[src/rtl/toysram_2r1w_array.sv]
// Parametrised 2-read/1-write storage array with registered reads, write-through bypass
// and a post-reset clear sequencer. Optional row parity: define TOYSRAM_2R1W_PARITY_EN.

module toysram_2r1w_rdport #(
  parameter int BITS  = 12,
  parameter int ROW_W = 12
) (
  input  logic             clk,
  input  logic             reset,
  input  logic             ready,
  input  logic             enb,
  input  logic             in_range,
  input  logic             hit,
  input  logic [ROW_W-1:0] row,
  input  logic [BITS-1:0]  wr_dat,
  output logic [BITS-1:0]  dat,
`ifdef TOYSRAM_2R1W_PARITY_EN
  output logic             perr,
`endif
  output logic             vld
);

  always_ff @(posedge clk) begin
    if (reset) begin
      vld <= 1'b0;
      dat <= '0;
`ifdef TOYSRAM_2R1W_PARITY_EN
      perr <= 1'b0;
`endif
    end else if (ready && enb) begin
      vld <= 1'b1;
      // Out-of-range rows read as zero; a same-cycle write wins over the stored row.
      if (!in_range)  dat <= '0;
      else if (hit)   dat <= wr_dat;
      else            dat <= row[BITS-1:0];
`ifdef TOYSRAM_2R1W_PARITY_EN
      perr <= in_range && !hit && (^row);
`endif
    end else begin
      vld <= 1'b0;
    end
  end

endmodule

module toysram_2r1w_array #(
  parameter int WORDS  = 16,
  parameter int BITS   = 12,
  parameter int ADDR_W = 4
) (
  input  logic              clk,
  input  logic              reset,
  output logic              ready,
  input  logic              rd0_enb,
  input  logic [ADDR_W-1:0] rd0_adr,
  output logic [BITS-1:0]   rd0_dat,
  output logic              rd0_vld,
  input  logic              rd1_enb,
  input  logic [ADDR_W-1:0] rd1_adr,
  output logic [BITS-1:0]   rd1_dat,
  output logic              rd1_vld,
  input  logic              wr_enb,
  input  logic [ADDR_W-1:0] wr_adr,
  input  logic [BITS-1:0]   wr_dat,
`ifdef TOYSRAM_2R1W_PARITY_EN
  input  logic              inj_perr,
  output logic              rd0_perr,
  output logic              rd1_perr,
`endif
  output logic              wr_err
);

  localparam int NUM_RD = 2;
`ifdef TOYSRAM_2R1W_PARITY_EN
  localparam int ROW_W = BITS + 1;
`else
  localparam int ROW_W = BITS;
`endif
  localparam logic [ADDR_W:0]   WORDS_LIM = (ADDR_W+1)'(WORDS);
  localparam logic [ADDR_W-1:0] LAST_ROW  = ADDR_W'(WORDS - 1);

  typedef enum logic {INIT, RUN} state_t;
  state_t state, state_nxt;

  logic [ADDR_W-1:0] init_cnt;
  logic [ROW_W-1:0]  mem [WORDS];
  logic              mem_we;
  logic [ADDR_W-1:0] mem_wa;
  logic [ROW_W-1:0]  mem_wd;
  logic [ROW_W-1:0]  wr_row;
  logic              wr_in_range, wr_fire;

  assign wr_in_range = {1'b0, wr_adr} < WORDS_LIM;
  assign wr_fire     = ready && wr_enb && wr_in_range;
`ifdef TOYSRAM_2R1W_PARITY_EN
  assign wr_row = {(^wr_dat) ^ inj_perr, wr_dat};
`else
  assign wr_row = wr_dat;
`endif

  always_ff @(posedge clk) begin
    if (reset) state <= INIT;
    else       state <= state_nxt;
  end

  always_comb begin
    state_nxt = state;
    case (state)
      INIT:    if (init_cnt == LAST_ROW) state_nxt = RUN;
      default: state_nxt = RUN;
    endcase
  end

  // The clear sequencer owns the write port until every row has been zeroed.
  always_comb begin
    ready  = 1'b0;
    mem_we = 1'b0;
    mem_wa = wr_adr;
    mem_wd = wr_row;
    case (state)
      INIT: begin
        mem_we = 1'b1;
        mem_wa = init_cnt;
        mem_wd = '0;
      end
      default: begin
        ready  = 1'b1;
        mem_we = wr_fire;
      end
    endcase
  end

  always_ff @(posedge clk) begin
    if (reset)              init_cnt <= '0;
    else if (state == INIT) init_cnt <= init_cnt + 1'b1;
  end

  always_ff @(posedge clk) begin
    if (!reset && mem_we) mem[mem_wa] <= mem_wd;
  end

  always_ff @(posedge clk) begin
    if (reset) wr_err <= 1'b0;
    else       wr_err <= wr_enb && (!ready || !wr_in_range);
  end

  logic [NUM_RD-1:0][ADDR_W-1:0] rd_adr;
  logic [NUM_RD-1:0]             rd_enb, rd_vld;
  logic [NUM_RD-1:0][BITS-1:0]   rd_dat;
`ifdef TOYSRAM_2R1W_PARITY_EN
  logic [NUM_RD-1:0]             rd_perr;
  assign rd0_perr = rd_perr[0];
  assign rd1_perr = rd_perr[1];
`endif

  assign rd_adr  = {rd1_adr, rd0_adr};
  assign rd_enb  = {rd1_enb, rd0_enb};
  assign rd0_dat = rd_dat[0];
  assign rd1_dat = rd_dat[1];
  assign rd0_vld = rd_vld[0];
  assign rd1_vld = rd_vld[1];

  for (genvar i = 0; i < NUM_RD; i++) begin : g_rd
    toysram_2r1w_rdport #(.BITS(BITS), .ROW_W(ROW_W)) u_rd (
      .clk      (clk),
      .reset    (reset),
      .ready    (ready),
      .enb      (rd_enb[i]),
      .in_range ({1'b0, rd_adr[i]} < WORDS_LIM),
      .hit      (wr_fire && (wr_adr == rd_adr[i])),
      .row      (mem[rd_adr[i]]),
      .wr_dat   (wr_dat),
      .dat      (rd_dat[i]),
`ifdef TOYSRAM_2R1W_PARITY_EN
      .perr     (rd_perr[i]),
`endif
      .vld      (rd_vld[i])
    );
  end

endmodule

[config.mk]
export PLATFORM = ihp-sg13g2
export DESIGN_NAME = toysram_2r1w_array
export DESIGN_NICKNAME = d
export VERILOG_FILES = /design/src/rtl/toysram_2r1w_array.sv
export SDC_FILE = /design/constraint.sdc
export NUM_CORES = 1
export LEC_CHECK = 0
export ABC_CLOCK_PERIOD_IN_PS = 1600
export BUFFER_PORTS_ARGS = -buffer_cell sg13g2_buf_2
export CORE_AREA = 20 20 322 205
export CTS_CLUSTER_DIAMETER = 40
export DETAILED_ROUTE_END_ITERATION = 8
export DIE_AREA = 0 0 342 225
export PLACE_DENSITY_LB_ADDON = 0.08
export SETUP_SLACK_MARGIN = 0.05
export SLEW_MARGIN = 20
export SYNTH_ARGS = -nofsm -noshare
export SYNTH_HDL_FRONTEND = slang
export SYNTH_SLANG_ARGS = --single-unit
[constraint.sdc]
create_clock -name clk -period 1.6 [get_ports clk]
set_input_delay 0.08 -clock clk [delete_from_list [all_inputs] [get_ports clk]]
set_output_delay 0.08 -clock clk [all_outputs]
set_load 0.02 [all_outputs]
* Word-level counts from Yosys, hierarchy flattened
Memories as Yosys holds them, arrays and structs flattened. A register that Yosys moved wholly into a read port is not among the register bits.
Cells that the tools add are included.
** Operators by class
- $add $sub $neg :: 1
- Reductions and logical operators :: 7
- Multiplexer cells :: 10
- Equal/unequal tests :: 1
** Operator list (count)
- 12-bit 2-to-1 mux :: 1
- 1-bit 2-to-1 mux :: 8
- 1-bit logical AND :: 5
- 4-bit by 1-bit adder with 4-bit output, second input constant :: 1
- 4-bit equality test, second input constant :: 1
- 4-bit 2-to-1 mux :: 1
- 1-bit logical NOT :: 2
** Word-level totals
- Word-level logic and storage cells :: 25
- Output and inout bits :: 28
- Bits in registers :: 8
- RAM bits :: 192
- Memories :: 1
** Memories
- mem :: words 16, width 12, rd ports 2, clocked after memory_dff 2, wr ports 1, RTL line 86 : logic [ROW_W-1:0] mem [WORDS];

* Depth between registers and ports, before layout
Gate-level depths: netlist (run 1).
- Depth in word-level cells :: 6
- Gate-level depth with buffers :: 9
- Gate-level depth less buffers :: 5

* Hierarchy
From an unflattened synthesis (run 1), not the netlist that was laid out.
** Unflattened totals
- Cells, all modules :: 879
- Area total of the unflattened synthesis :: 21836.3 um2
** Modules (own cells, without submodules)
- toysram_2r1w_array :: times used 1, area each 19535.6 um2, cells each 737
- toysram_2r1w_rdport :: times used 2, area each 1150.3 um2, cells each 71

* Worst setup path before layout (run 1)
OpenSTA, ideal clock, no wires.
- Path kind :: reg2reg
- Start :: reg state
- End :: mem mem[4][10]
- Path slack :: 0.225 ns
- Stages on the path, launching flop included :: 9
- Setup time :: 0.122 ns
- Arrival :: 1.253 ns
- Path through :: dfrbpq_1 buf_16 buf_16 nand3b_1 a21oi_2 nor2b_2 nor2b_2 buf_8 mux2_1
** Between the ends
- Longest elaborated chain between the ends :: 6
- Elaborated cells between the ends (all ways) :: 8
** Ends and longest elaborated chain
- start, declared :: RTL line 83 : state_t state, state_nxt;
- start signal, assigned :: RTL line 103 : else state <= state_nxt;
- 1-bit 2-to-1 mux :: RTL line 120 : case (state)
- 1-bit logical AND :: RTL line 94 : assign wr_fire = ready && wr_enb && wr_in_range;
- 1-bit 2-to-1 mux :: RTL line 120
- 1-bit logical AND :: RTL line 139 : if (!reset && mem_we) mem[mem_wa] <= mem_wd;
- 1-bit 2-to-1 mux :: RTL line 139
- 1-bit 2-to-1 mux (not written as such) :: RTL line 139
- end, declared :: RTL line 86
Parallel ways exist; a longest one is shown, timed or not.

==> results of run 1 <==
worst max-delay path: stages:
cell           delay (ns)
dlygate4sd3_1        0.36
buf_2                0.12
buf_1                0.13
or2_1                0.12
mux2_1               0.12
nor4_2               0.18
buf_1                0.16
buf_1                0.19
a22oi_1              0.10
o21ai_1              0.05
Yosys cell counts, drive strengths merged:
cell type	count
nor4	2
nand4	2
dfrbpq	224
nor3	4
nand2b	6
nor2b	10
inv	2
xnor2	5
o21ai	26
tiehi	1
mux4	96
nor2	7
and2	65
or2	4
buf	103
a22oi	75
nand2	9
xor2	6
mux2	197
nand3b	4
a21oi	5
nand3	8
cells by family after synthesis:
group | Yosys count
flip-flops | 224
buffers and inverters | 105
AO/OA/AOI/OAI | 106
other | 1
multiplexers | 293
AND/OR/NAND/NOR | 121
XOR/XNOR | 11
power groups by stage:
stage          combinational (W)  sequential (W)  clock (W)
3_5_place_dp            0.000728         0.00774          0
2_1_floorplan           0.000568         0.00772          0
3_3_place_gp            0.000729         0.00774          0
4_1_cts                 0.000732         0.00768    0.00711
6_report                0.000739         0.00768    0.00706
5_1_grt                 0.000785         0.00768    0.00734
metal layers:
layer / vias to the layer above / wire length [um] / global-route usage / share of wire
Metal1: 4065 / - / - / -
Metal2: 3435 / 20390 / 0.1529 / 0.43
Metal3: 43 / 26690 / 0.1659 / 0.56
Metal4: 0 / 254 / 0 / 0.0054
Metal5: - / 0 / 0 / 0
area by class of cell:
cell class              count  area, um2
flip-flops and latches    224      10980
multi-input cells         531       9658
clock inverters            16      108.9
clock buffers              57       2455
inverters                   2      12.70
fillers                  2971      27830
tie cells                 224       1626
repair buffers            201       2029
through the flow:
step / instances / setup WS (ns) / cell area, um2 / power (W) / util
global placement: 1178 / 0.04236 / 24220 / 0.008464 / 0.4428
global route: 1255 / 0.07922 / 26860 / 0.01580 / 0.4912
CTS: 1254 / 0.05151 / 26830 / 0.01552 / 0.4906
finish: 1255 / 0.1195 / 26860 / 0.01548 / 0.4912
detailed placement: 1178 / 0.02511 / 24220 / 0.008464 / 0.4428
floorplan: 1084 / 0.2251 / 23340 / 0.008290 / -
sequential cells by signal, indices dropped and copies added, names as in the netlist:
register	cells
mem	192
state	1
wr_err	1
g_rd.u_rd.dat	24
init_cnt	4
g_rd.u_rd.vld	2
worst min-delay path by stage:
| stage | start | end | slack (ns) | cells past startpoint |
|---|---|---|---|---|
| global placement | wr_enb | wr_err | 0.28 | 3 |
| floorplan | wr_enb | wr_err | 0.17 | 2 |
| global route | rd1_enb | g_rd[1].u_rd.vld | 0.06 | 2 |
| detailed placement | wr_enb | wr_err | 0.29 | 3 |
| CTS | rd1_enb | g_rd[1].u_rd.vld | 0.05 | 2 |
| finish | rd1_enb | g_rd[1].u_rd.vld | 0.08 | 2 |
layout by cell type (no fill, tap or decap):
| cell | count |
|---|---|
| or2_1 | 4 |
| nand2b_1 | 5 |
| tiehi | 224 |
| inv_4 | 2 |
| dlygate4sd3_1 | 2 |
| and2_1 | 62 |
| nor2_1 | 7 |
| mux4_1 | 96 |
| nor2b_2 | 3 |
| nand3_1 | 8 |
| buf_8 | 21 |
| and2_2 | 3 |
| a21oi_1 | 3 |
| xnor2_1 | 5 |
| mux2_2 | 1 |
| nand4_1 | 2 |
| nand2_2 | 6 |
| a21oi_2 | 2 |
| buf_4 | 19 |
| nand3b_1 | 4 |
| mux2_1 | 196 |
| nor4_2 | 2 |
| buf_16 | 51 |
| nand2b_2 | 1 |
| buf_2 | 93 |
| nor3_1 | 4 |
| a22oi_1 | 75 |
| nand2_1 | 3 |
| xor2_1 | 6 |
| inv_1 | 9 |
| buf_1 | 72 |
| inv_2 | 7 |
| o21ai_1 | 26 |
| dfrbpq_2 | 1 |
| nor2b_1 | 7 |
| dfrbpq_1 | 223 |
repair_timing:
item | 4_1_cts | 5_1_grt
setup buffers | 1 | 1
gates resized for setup | 2 | 7
pin swaps | 0 | 0
cloned | 0 | 0
endpoints found under the setup margin | 19 | 123
hold buffers | 2 | 0
hold endpoints to repair | 2 | 0
==> flow_metrics.py, run 1 <==
metrics = {
    "outcome": {
        "status": "completed",
    },
    "cts": {
        "cts_buffer_depth": 3,
        "cts.sinks": 224,
        "cts_buffers": 47,
        "cts_tree": "built",
        "path_clk_slew_ns": 0.02,
        "cts_root_buf": "buf_16",
        "clock_latency_ns": 0.27,
        "h-tree-depth": 3,
    },
    "yosys": {
        "ys_ff_latch": 224,
        "synthCells": 861,
        "ys_seq_area_frac": 0.5053,
        "ys_types": 32,
        "synth_top_area_share": 0.5053,
        "synth_compound_area_frac": 0.05092,
        "syn_area_um2": 21720,
        "syn-mean-instance-area_um2": 25.23,
        "synthSimpleGateAreaFrac": 0.05297,
        "synth.largest_area_cell": "dfrbpq_1",
        "synthXorXnorAreaFrac": 0.007352,
        "synth.area.top_cells": "dfrbpq_1 51%, mux4_1 17%, mux2_1 16%",
        "synth_comb_area_leader": "multiplexers",
        "ys_warn_count": 1,
        "synth.area.mux_share": 0.3331,
    },
    "die": {
        "tap-cell-count": 0,
        "die_x_um": 342,
        "coreArea_um2": 54690,
        "die_h_um": 225,
        "initial_core_util": 0.3971,
        "rows": 48,
        "ios": 57,
        "dieArea_um2": 76950,
    },
    "grt": {
        "grt_start_max_net_pins": 9,
        "grt-ovfl-total": 0,
        "grt_pass1_vias": 8571,
        "grt_pass1_wl_mm": 68.73,
        "antenna_found_initial": 0,
        "grtUsageTotal": 0.08034,
    },
    "critical_path": {
        "r2r_start": "state",
        "timing.critical_path.to": "g_rd[1].u_rd.dat[3]",
        "worst-endpoint-required_ns": 1.74,
        "r2r-end": "g_rd[1].u_rd.dat[3]",
        "cp-start-kind": "primary input",
        "rr_worst_depth": 7,
        "reg2reg_slack_ns": 0.16,
        "crit_start": "reset",
        "crit_path_end_kind": "register",
        "path_class": "primary input to register",
        "cp.arrival_ns": 1.62,
        "worstPathMaxFanout": 8,
    },
    "sta": {
        "hold_slack_ns": 0.08474,
        "setup_violations": 0,
        "setup_tns_ns": 0,
        "drv_fanout": 0,
        "slew_viol_final": 0,
        "skew_ns": 0.006987,
        "hold_viol": 0,
        "fmax_mhz": 675.4,
        "tightest_slew_ns": 0.3599,
        "relSlewSlack": 0.8565,
        "final.min_clock_period_ns": 1.481,
        "fin_crit_sh": 0.9253,
        "rsz0062_at_grt": "false",
    },
    "power_and_ir_drop": {
        "switching_share": 0.1595,
        "clkPwrFrac": 0.456,
        "p_int_w": 0.01301,
        "p_switching_w": 0.002469,
        "ir_worst_vdd_v": 0.02881,
        "p_per_area_nw_per_um2": 576.2,
        "total_leakage_power_nw": 1934,
        "power_frac_comb": 0.048,
        "seq_power_share": 0.496,
    },
    "detailed_routing": {
        "drt_first_pass_iters": 4,
        "wl_per_cell_um": 37.71,
        "ant_nets": 0,
        "routed_wl_mm": 47.33,
        "drtIter0Drc": 233,
        "drt-vias-per-instance": 6.010,
        "drc": 0,
        "vias": 7543,
    },
    "flow_run": {
        "max-cap-violations": 0,
    },
    "final_layout": {
        "syn_to_final_growth_pct": 23.68,
        "nets": 1260,
        "drive_above_1_share": 0.1689,
        "antenna_cells": 0,
    },
    "placed_design": {
        "place_hpwl_mm": 36.94,
        "gp_congestion": 0.4899,
        "portBuffers": 56,
    },
    "hold_path": {
        "worstHoldPathType": "primary input to register",
    },
}
Note: power is estimated with default switching activity, not from simulation.
==> inputs of run 2 (changes only) <==
--- a/config.mk
+++ b/config.mk
@@ -5,7 +5,7 @@
 export SDC_FILE = /design/constraint.sdc
 export NUM_CORES = 1
 export LEC_CHECK = 0
-export ABC_CLOCK_PERIOD_IN_PS = 1600
+export ABC_CLOCK_PERIOD_IN_PS = 1400
 export BUFFER_PORTS_ARGS = -buffer_cell sg13g2_buf_2
 export CORE_AREA = 20 20 322 205
 export CTS_CLUSTER_DIAMETER = 40
==> constraint.sdc (replaced) <==
create_clock -name clk -period 1.4 [get_ports clk]
set_input_delay 0.07 -clock clk [delete_from_list [all_inputs] [get_ports clk]]
set_output_delay 0.07 -clock clk [all_outputs]
set_load 0.02 [all_outputs]
==> run 2 against run 1 <==
Routed wire length up 2.2%. Utilization rose by 2.5 points. Design area is 5.1% higher. Clock skew is 0.0030 ns higher. Final cell count up 2.9%. Clock-buffer cell count grew 10. Setup slack got worse by 0.039 ns. Worst hold slack gained 0.0057 ns.
==> flow_metrics.py, run 2 (same netlist as run 1, synthesis figures left out) <==
metrics = {
    "placed_design": {
        "gp_congestion": 0.4898,
        "place_area_um2": 24780,
        "place_hpwl_mm": 36.77,
        "portBuffers": 56,
    },
    "sta": {
        "slew_viol_final": 0,
        "hold_viol": 0,
        "fin_crit_sh": 0.9422,
        "setup_violations": 0,
        "skew_ns": 0.009993,
        "rsz0062_at_grt": "true",
        "tightest_slew_ns": 0.2847,
        "hold_slack_ns": 0.09045,
        "drv_fanout": 0,
        "relSlewSlack": 0.8864,
        "setup_tns_ns": 0,
        "final.min_clock_period_ns": 1.319,
        "fmax_mhz": 758.1,
    },
    "die": {
        "coreArea_um2": 54690,
        "initial_core_util": 0.3971,
        "die_x_um": 342,
        "die_h_um": 225,
        "ios": 57,
        "dieArea_um2": 76950,
        "tap-cell-count": 0,
        "rows": 48,
    },
    "critical_path": {
        "rr_worst_depth": 9,
        "worstPathMaxFanout": 8,
        "reg2reg_slack_ns": 0.08,
        "cp-start-kind": "register",
        "path_class": "register to register",
        "worst-endpoint-required_ns": 1.55,
        "crit_path_end_kind": "register",
        "cp.arrival_ns": 1.47,
        "r2r_start": "state",
        "r2r-end": "mem[11][7]",
    },
    "outcome": {
        "status": "completed",
    },
    "final_layout": {
        "final_cell_area_um2": 28240,
        "antenna_cells": 0,
        "final_cell_mix": "224 x tiehi, 223 x dfrbpq_1, 194 x mux2_1",
        "fillers": 2890,
        "largest_reg_flops": 192,
        "nets": 1288,
        "final_common_cell": "tiehi",
        "syn_to_final_growth_pct": 30.03,
        "drive_above_1_share": 0.2130,
        "reg.largest.list": "mem x192, g_rd.u_rd.dat x24, init_cnt x4",
        "top_register": "mem",
    },
    "detailed_routing": {
        "route.metal3.wl_mm": 26.66,
        "drt-vias-per-instance": 5.940,
        "ant_nets": 0,
        "drtIter0Drc": 231,
        "drt-metal2-wl_mm": 21.25,
        "wl_per_cell_um": 37.48,
        "drc": 0,
        "vias": 7668,
        "routed_wl_mm": 48.38,
        "metal4_length_um": 474,
        "drt_first_pass_iters": 4,
    },
    "power_and_ir_drop": {
        "p_per_area_nw_per_um2": 670.6,
        "ir_worst_vdd_v": 0.01685,
        "total_leakage_power_nw": 1884,
    },
    "grt": {
        "grtUsageTotal": 0.08194,
        "grt_pass1_wl_mm": 69.78,
        "antenna_found_initial": 0,
        "grt-ovfl-total": 0,
        "grt_pass1_vias": 8704,
        "grt_start_max_net_pins": 9,
    },
    "cts": {
        "cts_root_buf": "buf_16",
        "cts_buffers": 51,
        "h-tree-depth": 3,
        "path_clk_slew_ns": 0.02,
        "cts_buffer_depth": 3,
        "cts_tree": "built",
        "cts.sinks": 224,
        "clock_latency_ns": 0.28,
    },
    "hold_path": {
        "worstHoldPathType": "primary input to register",
        "holdCritStartpoint": "wr_dat[0]",
        "whs_path_depth": 4,
        "holdPathEnd": "g_rd[1].u_rd.dat[0]",
    },
    "flow_run": {
        "max-cap-violations": 0,
    },
}
[run 2: how the worst max path moves through the flow]
stage	startpoint	endpoint	slack, ns
2_1_floorplan	state	mem[4][10]	0.09
5_1_grt	state	mem[11][7]	0.0008
6_report	state	mem[11][7]	0.08
4_1_cts	state	mem[11][7]	0.05
3_5_place_dp	state	g_rd[1].u_rd.dat[8]	0.02
3_3_place_gp	state	mem[0][3]	0.01
[run 2: per-stage QoR]
| step | utilization | worst slack, ns | total power, W | std cells |
|---|---|---|---|---|
| 2_1_floorplan | - | 0.08717 | 0.009474 | 1084 |
| 3_3_place_gp | 0.4532 | 0.01444 | 0.009710 | 1181 |
| 3_5_place_dp | 0.4532 | 0.02127 | 0.009710 | 1181 |
| 4_1_cts | 0.5099 | 0.04659 | 0.01895 | 1273 |
| 5_1_grt | 0.5164 | 0.0007899 | 0.01932 | 1291 |
| 6_report | 0.5164 | 0.08090 | 0.01894 | 1291 |
[run 2: final cells by class]
| type | instances | area [um2] | area share |
|---|---|---|---|
| Clock buffer | 67 | 2887 | 0.1022 |
| Clock inverter | 18 | 114.3 | 0.004047 |
| Inverter | 2 | 16.33 | 0.0005782 |
| Multi-Input combinational cell | 531 | 9683 | 0.3429 |
| Sequential cell | 224 | 10980 | 0.3886 |
| Tie cell | 224 | 1626 | 0.05756 |
| Timing Repair Buffer | 225 | 2941 | 0.1041 |
[run 2: what timing repair did]
item / CTS / global route
endpoints found under the setup margin: 66 / 173
setup buffers: 5 / 18
hold buffers: 2 / 0
pin swaps: 4 / 9
resized for setup: 9 / 33
cloned: 0 / 0
endpoints found under the hold margin: 1 / 0
[run 2: worst max-delay path: stages, from the launching register on]
cell	delay [ns]
dfrbpq_2	0.23
buf_8	0.11
inv_4	0.03
nand2_2	0.05
o21ai_1	0.13
buf_2	0.12
nand3_1	0.17
buf_8	0.14
buf_16	0.08
mux2_1	0.13
[run 2: where the power goes]
part / switching (W) / internal, W
registers: 0.0000280 / 0.00874
clock network: 0.00264 / 0.00663
logic: 0.000384 / 0.000520
[run 2: per-layer routing]
layer,GRT usage,vias to the layer above,share of wire
Metal3,0.1659,73,0.55
Metal2,0.1597,3470,0.44
Metal1,-,4125,-
Metal4,0.0004412,0,0.0098
Metal5,0,-,0
